==> config.mk <==
export PLATFORM = ihp-sg13g2
export DESIGN_NAME = mem_alloc_flat
export DESIGN_NICKNAME = d
export VERILOG_FILES = /design/src/rtl/mem_alloc_if.sv /design/src/rtl/mem_alloc.sv /design/src/flat_wrapper.sv
export SDC_FILE = /design/constraint.sdc
export NUM_CORES = 1
export LEC_CHECK = 0
export ABC_AREA = 1
export BUFFER_PORTS_ARGS = -buffer_cell sg13g2_buf_2
export CAP_MARGIN = 0
export CORE_ASPECT_RATIO = 1.75
export CORE_MARGIN = 25
export CORE_UTILIZATION = 35
export CTS_CLUSTER_SIZE = 7
export DETAILED_ROUTE_END_ITERATION = 10
export GPL_TIMING_DRIVEN = 0
export PLACE_DENSITY_LB_ADDON = 0.08
export SYNTH_ARGS = -nofsm -noshare
export SYNTH_HDL_FRONTEND = slang
export SYNTH_SLANG_ARGS = --single-unit
==> constraint.sdc <==
create_clock -name clk_in -period 7.6 [get_ports clk_in]
set_clock_uncertainty 0.1 [all_clocks]
set_input_delay 1.52 -clock clk_in [delete_from_list [all_inputs] [get_ports clk_in]]
set_output_delay 1.52 -clock clk_in [all_outputs]
set_load 0.01 [all_outputs]
==> src/rtl/mem_alloc_if.sv <==
// Request/response bundle between mem_alloc and its clients: the ICache miss port,
// the load/store buffer, and the byte-wide RAM/IO port.
interface mem_alloc_if #(
  parameter int ADDR_W = 32
);
  logic              if_to_alloc_en_in;
  logic [ADDR_W-1:0] if_a_in;
  logic [1:0]        if_offset_in;
  logic              alloc_to_if_gr_out;
  logic              alloc_to_if_en_out;
  logic [31:0]       if_d_out;

  logic              lsb_to_alloc_en_in;
  logic              lsb_wr_in;
  logic [ADDR_W-1:0] lsb_a_in;
  logic [1:0]        lsb_offset_in;
  logic [31:0]       lsb_d_in;
  logic              alloc_to_lsb_gr_out;
  logic              alloc_to_lsb_en_out;
  logic [31:0]       lsb_d_out;

  logic [7:0]        mem_din;
  logic [7:0]        mem_dout;
  logic [ADDR_W-1:0] mem_a;
  logic              mem_wr;
  logic              io_buffer_full;

  modport slave (
    input  if_to_alloc_en_in, if_a_in, if_offset_in,
    output alloc_to_if_gr_out, alloc_to_if_en_out, if_d_out,
    input  lsb_to_alloc_en_in, lsb_wr_in, lsb_a_in, lsb_offset_in, lsb_d_in,
    output alloc_to_lsb_gr_out, alloc_to_lsb_en_out, lsb_d_out,
    input  mem_din, io_buffer_full,
    output mem_dout, mem_a, mem_wr
  );

  modport master (
    output if_to_alloc_en_in, if_a_in, if_offset_in,
    input  alloc_to_if_gr_out, alloc_to_if_en_out, if_d_out,
    output lsb_to_alloc_en_in, lsb_wr_in, lsb_a_in, lsb_offset_in, lsb_d_in,
    input  alloc_to_lsb_gr_out, alloc_to_lsb_en_out, lsb_d_out,
    output mem_din, io_buffer_full,
    input  mem_dout, mem_a, mem_wr
  );
endinterface

==> src/rtl/mem_alloc.sv <==
// Byte-serial RAM arbiter: LSB beats IF, 1-4 byte little-endian reads/writes.
// Optional CONFIG_IO_BUFFER_FULL_EN holds off UART writes while the IO FIFO is full.
module mem_alloc #(
  parameter int          ADDR_W  = 32,
  parameter logic [31:0] IO_ADDR = 32'h30000
) (
  input  logic       clk_in,
  input  logic       rst_in,
  input  logic       rdy_in,
  input  logic       clear_branch_in,
  mem_alloc_if.slave bus
);
  localparam logic [1:0] S_IDLE  = 2'd0;
  localparam logic [1:0] S_READ  = 2'd1;
  localparam logic [1:0] S_WRITE = 2'd2;

  logic [1:0]        state;
  logic              own_lsb;
  logic [ADDR_W-1:0] base;
  logic [1:0]        last;
  logic [31:0]       wdata, rdata, rdata_nxt;
  logic [2:0]        ki;        // next byte index to put on mem_a
  logic              pend;      // mem_din carries byte pend_idx this cycle
  logic [1:0]        pend_idx;
  logic              if_gr, if_en, lsb_gr, lsb_en;
  logic [31:0]       if_d, lsb_d;
  logic [7:0]        wbyte;
  logic              io_block, lsb_ok, if_ok, issuing, rd_done;

`ifdef CONFIG_IO_BUFFER_FULL_EN
  assign io_block = bus.lsb_wr_in && bus.io_buffer_full &&
                    ((bus.lsb_a_in == ADDR_W'(IO_ADDR)) || (bus.lsb_a_in == ADDR_W'(IO_ADDR + 32'd4)));
`else
  logic unused_io_full;
  assign unused_io_full = bus.io_buffer_full;
  assign io_block       = 1'b0;
`endif

  assign lsb_ok  = bus.lsb_to_alloc_en_in && !io_block;
  assign if_ok   = bus.if_to_alloc_en_in && !clear_branch_in;
  assign issuing = (state == S_READ) && (ki <= {1'b0, last});
  assign rd_done = pend && (pend_idx == last);

  always_comb begin
    rdata_nxt = rdata;
    rdata_nxt[{pend_idx, 3'b000} +: 8] = bus.mem_din;
  end

  always_comb begin
    case (ki[1:0])
      2'd0:    wbyte = wdata[7:0];
      2'd1:    wbyte = wdata[15:8];
      2'd2:    wbyte = wdata[23:16];
      default: wbyte = wdata[31:24];
    endcase
  end

  // Address bus idles at 0 so no stray reads hit IO space between transfers.
  assign bus.mem_a    = (issuing || state == S_WRITE) ? base + ADDR_W'(ki) : '0;
  assign bus.mem_wr   = (state == S_WRITE) && rdy_in;
  assign bus.mem_dout = (state == S_WRITE) ? wbyte : 8'h00;

  assign bus.alloc_to_if_gr_out  = if_gr;
  assign bus.alloc_to_if_en_out  = if_en;
  assign bus.if_d_out            = if_d;
  assign bus.alloc_to_lsb_gr_out = lsb_gr;
  assign bus.alloc_to_lsb_en_out = lsb_en;
  assign bus.lsb_d_out           = lsb_d;

  always_ff @(posedge clk_in) begin
    if (rst_in) begin
      state    <= S_IDLE;
      own_lsb  <= 1'b0;
      base     <= '0;
      last     <= 2'd0;
      wdata    <= '0;
      rdata    <= '0;
      ki       <= 3'd0;
      pend     <= 1'b0;
      pend_idx <= 2'd0;
      if_gr    <= 1'b0;
      if_en    <= 1'b0;
      lsb_gr   <= 1'b0;
      lsb_en   <= 1'b0;
      if_d     <= '0;
      lsb_d    <= '0;
    end else begin
      if_gr  <= 1'b0;
      if_en  <= 1'b0;
      lsb_gr <= 1'b0;
      lsb_en <= 1'b0;
      if (!rdy_in) begin
        // RAM keeps answering the held address, so the in-flight byte is lost: re-issue it.
        if (state == S_READ && pend) begin
          ki   <= {1'b0, pend_idx};
          pend <= 1'b0;
        end
      end else begin
        case (state)
          S_IDLE: begin
            ki    <= 3'd0;
            pend  <= 1'b0;
            rdata <= '0;
            if (lsb_ok) begin
              own_lsb <= 1'b1;
              base    <= bus.lsb_a_in;
              last    <= bus.lsb_offset_in;
              wdata   <= bus.lsb_d_in;
              lsb_gr  <= 1'b1;
              state   <= bus.lsb_wr_in ? S_WRITE : S_READ;
            end else if (if_ok) begin
              own_lsb <= 1'b0;
              base    <= bus.if_a_in;
              last    <= bus.if_offset_in;
              if_gr   <= 1'b1;
              state   <= S_READ;
            end
          end
          S_READ: begin
            if (!own_lsb && clear_branch_in) begin
              state <= S_IDLE;
              pend  <= 1'b0;
            end else begin
              if (issuing) begin
                pend     <= 1'b1;
                pend_idx <= ki[1:0];
                ki       <= ki + 3'd1;
              end else begin
                pend <= 1'b0;
              end
              if (pend) rdata <= rdata_nxt;
              if (rd_done) begin
                state <= S_IDLE;
                if (own_lsb) begin
                  lsb_d  <= rdata_nxt;
                  lsb_en <= 1'b1;
                end else begin
                  if_d  <= rdata_nxt;
                  if_en <= 1'b1;
                end
              end
            end
          end
          S_WRITE: begin
            if (ki[1:0] == last) begin
              state  <= S_IDLE;
              lsb_en <= 1'b1;
            end else begin
              ki <= ki + 3'd1;
            end
          end
          default: state <= S_IDLE;
        endcase
      end
    end
  end
endmodule
==> src/flat_wrapper.sv <==
// flat-port wrapper written by rule: the top's interface ports become plain ports
module mem_alloc_flat 
#(
  parameter int          ADDR_W  = 32,
  parameter logic [31:0] IO_ADDR = 32'h30000
)
  (clk_in, rst_in, rdy_in, clear_branch_in, bus_if_to_alloc_en_in, bus_if_a_in, bus_if_offset_in, bus_alloc_to_if_gr_out, bus_alloc_to_if_en_out, bus_if_d_out, bus_lsb_to_alloc_en_in, bus_lsb_wr_in, bus_lsb_a_in, bus_lsb_offset_in, bus_lsb_d_in, bus_alloc_to_lsb_gr_out, bus_alloc_to_lsb_en_out, bus_lsb_d_out, bus_mem_din, bus_io_buffer_full, bus_mem_dout, bus_mem_a, bus_mem_wr);
  mem_alloc_if #(.ADDR_W(ADDR_W)) bus_i ();
  input  logic clk_in;
  input  logic rst_in;
  input  logic rdy_in;
  input  logic clear_branch_in;
  input wire logic [$bits(bus_i.if_to_alloc_en_in)-1:0] bus_if_to_alloc_en_in;
  input wire logic [$bits(bus_i.if_a_in)-1:0] bus_if_a_in;
  input wire logic [$bits(bus_i.if_offset_in)-1:0] bus_if_offset_in;
  output wire logic [$bits(bus_i.alloc_to_if_gr_out)-1:0] bus_alloc_to_if_gr_out;
  output wire logic [$bits(bus_i.alloc_to_if_en_out)-1:0] bus_alloc_to_if_en_out;
  output wire logic [$bits(bus_i.if_d_out)-1:0] bus_if_d_out;
  input wire logic [$bits(bus_i.lsb_to_alloc_en_in)-1:0] bus_lsb_to_alloc_en_in;
  input wire logic [$bits(bus_i.lsb_wr_in)-1:0] bus_lsb_wr_in;
  input wire logic [$bits(bus_i.lsb_a_in)-1:0] bus_lsb_a_in;
  input wire logic [$bits(bus_i.lsb_offset_in)-1:0] bus_lsb_offset_in;
  input wire logic [$bits(bus_i.lsb_d_in)-1:0] bus_lsb_d_in;
  output wire logic [$bits(bus_i.alloc_to_lsb_gr_out)-1:0] bus_alloc_to_lsb_gr_out;
  output wire logic [$bits(bus_i.alloc_to_lsb_en_out)-1:0] bus_alloc_to_lsb_en_out;
  output wire logic [$bits(bus_i.lsb_d_out)-1:0] bus_lsb_d_out;
  input wire logic [$bits(bus_i.mem_din)-1:0] bus_mem_din;
  input wire logic [$bits(bus_i.io_buffer_full)-1:0] bus_io_buffer_full;
  output wire logic [$bits(bus_i.mem_dout)-1:0] bus_mem_dout;
  output wire logic [$bits(bus_i.mem_a)-1:0] bus_mem_a;
  output wire logic [$bits(bus_i.mem_wr)-1:0] bus_mem_wr;
  assign bus_i.if_to_alloc_en_in = bus_if_to_alloc_en_in;
  assign bus_i.if_a_in = bus_if_a_in;
  assign bus_i.if_offset_in = bus_if_offset_in;
  assign bus_alloc_to_if_gr_out = bus_i.alloc_to_if_gr_out;
  assign bus_alloc_to_if_en_out = bus_i.alloc_to_if_en_out;
  assign bus_if_d_out = bus_i.if_d_out;
  assign bus_i.lsb_to_alloc_en_in = bus_lsb_to_alloc_en_in;
  assign bus_i.lsb_wr_in = bus_lsb_wr_in;
  assign bus_i.lsb_a_in = bus_lsb_a_in;
  assign bus_i.lsb_offset_in = bus_lsb_offset_in;
  assign bus_i.lsb_d_in = bus_lsb_d_in;
  assign bus_alloc_to_lsb_gr_out = bus_i.alloc_to_lsb_gr_out;
  assign bus_alloc_to_lsb_en_out = bus_i.alloc_to_lsb_en_out;
  assign bus_lsb_d_out = bus_i.lsb_d_out;
  assign bus_i.mem_din = bus_mem_din;
  assign bus_i.io_buffer_full = bus_io_buffer_full;
  assign bus_mem_dout = bus_i.mem_dout;
  assign bus_mem_a = bus_i.mem_a;
  assign bus_mem_wr = bus_i.mem_wr;
  mem_alloc #(.ADDR_W(ADDR_W), .IO_ADDR(IO_ADDR)) u_core (.clk_in(clk_in), .rst_in(rst_in), .rdy_in(rdy_in), .clear_branch_in(clear_branch_in), .bus(bus_i));
endmodule
==> summary.md <==
| Metric | Value |
|---|---|
| Status | `finished with violations` |
| Failing checks | `fanout limit` |
| Clock latency on the worst-skew pair | `0.31 ns` |
| Die area | `0.07121 mm²` |
| Post-DP Area | `0.02001 mm²` |
| WP buf/inv | `2` |
| Worst EP required | `5.98 ns` |
| Fin Setup TNS | `0 ns` |
| Post-Syn Area | `0.01622 mm²` |
| Routed WL per cell | `28.41 µm` |
| Max cap viols | `0` |
| Largest net degree at the start of global routing | `17` |
| Routability cong. | `0.5340` |
| Post-route cell area | `0.02232 mm²` |
| # IOs | `225` |
| Clock network power share | `45.9%` |
| IO Port Bufs | `221` |
| FF-to-FF End | `u_core.bus.if_d_out[10]` |
| Via/cell ratio | `5.490` |
| Clock transition at path regs | `0.02 ns` |
| Initial antenna violation count | `0` |
| Worst Tran Pin Value | `0.4164 ns` |
| Crit path max-delay family | `simple AND/OR/NAND/NOR gates` |
| Worst Hold Class | `register to register` |
| Well Taps | `0` |
| Drt drc | `0` |
| CP startpoint kind | `register` |
| GRT overflow | `0` |
| Crit path launch | `u_core.ki[0]` |
| Worst-path cell chain | `buf_8 > nand2_2 > o21ai_1 > nand2_2 > nand2_2 > nand4_1 > nor3_2 > nand4_1 > nor3_2 > nand4_1 > nor3_2 > nand2_2 > nor2_2 > a21oi_1 > nor2_1 > buf_2` |
| Final Max Tran Viols | `0` |
| Commonest non-fill, non-tap cells in the layout | `a21oi_1 (236), buf_2 (221), o21ai_1 (192)` |
| Worst reg2reg setup slack | `5.43 ns` |
| RSZ-0062 raised after global routing | `false` |
| Sw Ratio | `18.37%` |
| GRT Total Usage | `8.760%` |
| Core box area | `0.04538 mm²` |
| CTS Buf Count | `49` |
| Post-route minimum period | `4.358 ns` |
| Hold Path Sink | `u_core.bus.if_d_out[0]` |
| Pint | `2.320 mW` |
| Reg power frac | `46.7%` |
| HP Start | `u_core.bus.if_d_out[0]` |
| PwrDens | `127.4 mW/mm²` |
| Crit-path max FO | `8` |
| Max IR drop VDD | `0.003134 V` |
| WL final | `46,710 µm` |
| Post-cts sizing count | `0` |
| Final setup viols | `0` |
| Hold Crit Depth | `2` |
| Clock root cell | `buf_16` |
| Final nets | `1,747` |
| Crit end category | `primary output` |
| FF+latch count, synth | `175` |
| Cell mode on critical path | `nand2_2` |
| Psw | `0.5225 mW` |
| Vias in the first global route | `9,148` |
| Post-CTS Hold Buffers | `0` |
| Syn Area/Cell | `14.58 µm²` |
| DIE HEIGHT | `334.8 µm` |
| Post-synthesis cell type count | `23` |
| Detailed Routing Iterations Pass 1 | `5` |
| Initial core utilization | `35.73%` |
| Worst R2R Start | `u_core.state[0]` |
| Tcrit/Tclk final | `57.34%` |
| Via count | `9,026` |
| P_leak | `1555 nW` |
| Slew HR | `83.39%` |
| Worst path slowest cell | `nand4_1` |
| R2R depth | `13` |
| Post-CTS Setup Inserts | `0` |
| CP Class | `register to primary output` |
| Slowest stage delay, CP | `0.28 ns` |
| Worst path arrival time | `2.74 ns` |
| Area Overhead vs Synth | `37.63%` |
| CTS Buffer Depth | `3` |
| Placed cell count | `1,580` |
| Most common cell after layout, fill and taps aside | `a21oi_1` |
| Post-DP HPWL | `38,470 µm` |
| Num rows | `74` |
| Number of DRC markers in iteration 0 | `607` |
| Die Wd | `212.7 µm` |
| Sequential area share after synthesis | `52.87%` |
| Clock Sinks | `175` |
| Fmax | `229.5 MHz` |
| Gate power share | `7.4%` |
| Non-filler instance count after layout | `1,644` |
| CTS H-tree lvls | `5` |
| First-pass GRT wire length | `68,160 µm` |
| Max-fanout violation count | `1` |
| Antenna-violating nets left | `0` |
| CTS tree | `done` |
| Share of cells above drive strength 1 | `17.09%` |
| Mapped Cells | `1,112` |
| Final hold violation count | `0` |
| Ys Warns | `1` |
| Ant diodes | `0` |
## routing by layer
layer   vias up  GRT usage (%)  routed length, µm
Metal1     4736              -                  -
Metal2     4073          22.91              25560
Metal3      213          13.02              19340
Metal4        4         0.1283               1801
Metal5        -              0                 19
## worst max-delay path by stage
stage | to | depth (start not counted) | slack [ns]
2_1_floorplan | bus_mem_a[27] | 15 | 4.04
3_3_place_gp | bus_mem_a[31] | 16 | 3.56
3_5_place_dp | bus_mem_a[31] | 16 | 3.54
4_1_cts | bus_mem_a[31] | 16 | 3.20
5_1_grt | bus_mem_a[28] | 17 | 2.82
6_report | bus_mem_a[29] | 16 | 3.24
## flip-flops by register name, indices dropped and copies added (netlist names), 3 cells and up
name,flops
u_core.base,32
u_core.bus.if_d_out,32
u_core.bus.lsb_d_out,32
u_core.rdata,32
u_core.wdata,32
u_core.ki,3
## final cells by class
| cell class | instances | area, µm² |
|---|---|---|
| clock inverters | 15 | 81.65 |
| fillers | 2786 | 23060 |
| plain buffers | 79 | 606.0 |
| clock buffers | 49 | 2223 |
| multi-input cells | 707 | 6214 |
| flip-flops and latches | 175 | 8573 |
| inverters | 150 | 816.5 |
| tie cells | 175 | 1270 |
| repair buffers | 294 | 2535 |
## power groups by stage
stage	logic [mW]	clock network, mW	registers [mW]
2_1_floorplan	0.122	0	1.33
3_3_place_gp	0.194	0	1.34
3_5_place_dp	0.209	0	1.34
4_1_cts	0.210	1.32	1.33
5_1_grt	0.237	1.37	1.33
6_report	0.209	1.31	1.33
## kinds of logic after synthesis
| group | Yosys count | share of synthesized area [%] |
|---|---|---|
| and+or+nand+nor | 255 | 12.72 |
| xor gates and xnor gates | 1 | 0.08951 |
| AOI/OAI and AO/OA | 451 | 25.51 |
| DFF | 175 | 52.87 |
| other | 1 | 0.04476 |
| buffers and inverters | 229 | 8.772 |
## synth_stat cells
master,number,area [µm²]
nor2_1,108,783.8
a21oi_1,236,2141
or2_1,1,9.072
nor2_2,1,10.89
nand2_1,55,399.2
nand4_1,6,65.32
buf_1,77,558.8
tiehi,1,7.258
nand2b_1,2,18.14
nor4_1,1,10.89
nor3_2,3,48.99
nand2_2,5,54.43
nor3_1,26,235.9
buf_8,2,47.17
and2_1,3,27.22
nor2b_1,41,372.0
a221oi_1,1,14.52
dfrbpq_1,175,8573
inv_1,150,816.5
o21ai_1,192,1742
nand3_1,3,27.22
xor2_1,1,14.52
a22oi_1,22,238.7
## per-stage QoR
| step | utilization (%) | total power [mW] | worst slack, ns | hold WS (ns) |
|---|---|---|---|---|
| final | 49.18 | 2.844 | 3.242 | 0.1805 |
| after global routing | 49.18 | 2.935 | 2.825 | 0.1965 |
| after CTS | 49.18 | 2.859 | 3.204 | 0.1851 |
| after detailed placement | 44.10 | 1.546 | 3.544 | 0.1780 |
| after global placement | 42.94 | 1.530 | 3.563 | 0.1762 |
| after floorplan | - | 1.453 | 4.039 | 0.1662 |
## tightest hold or removal path: stages (launching register included)
cell      delay (ns)
dfrbpq_1        0.17
inv_1           0.03
a21oi_1         0.04
Power figures use the tool's default switching activity.
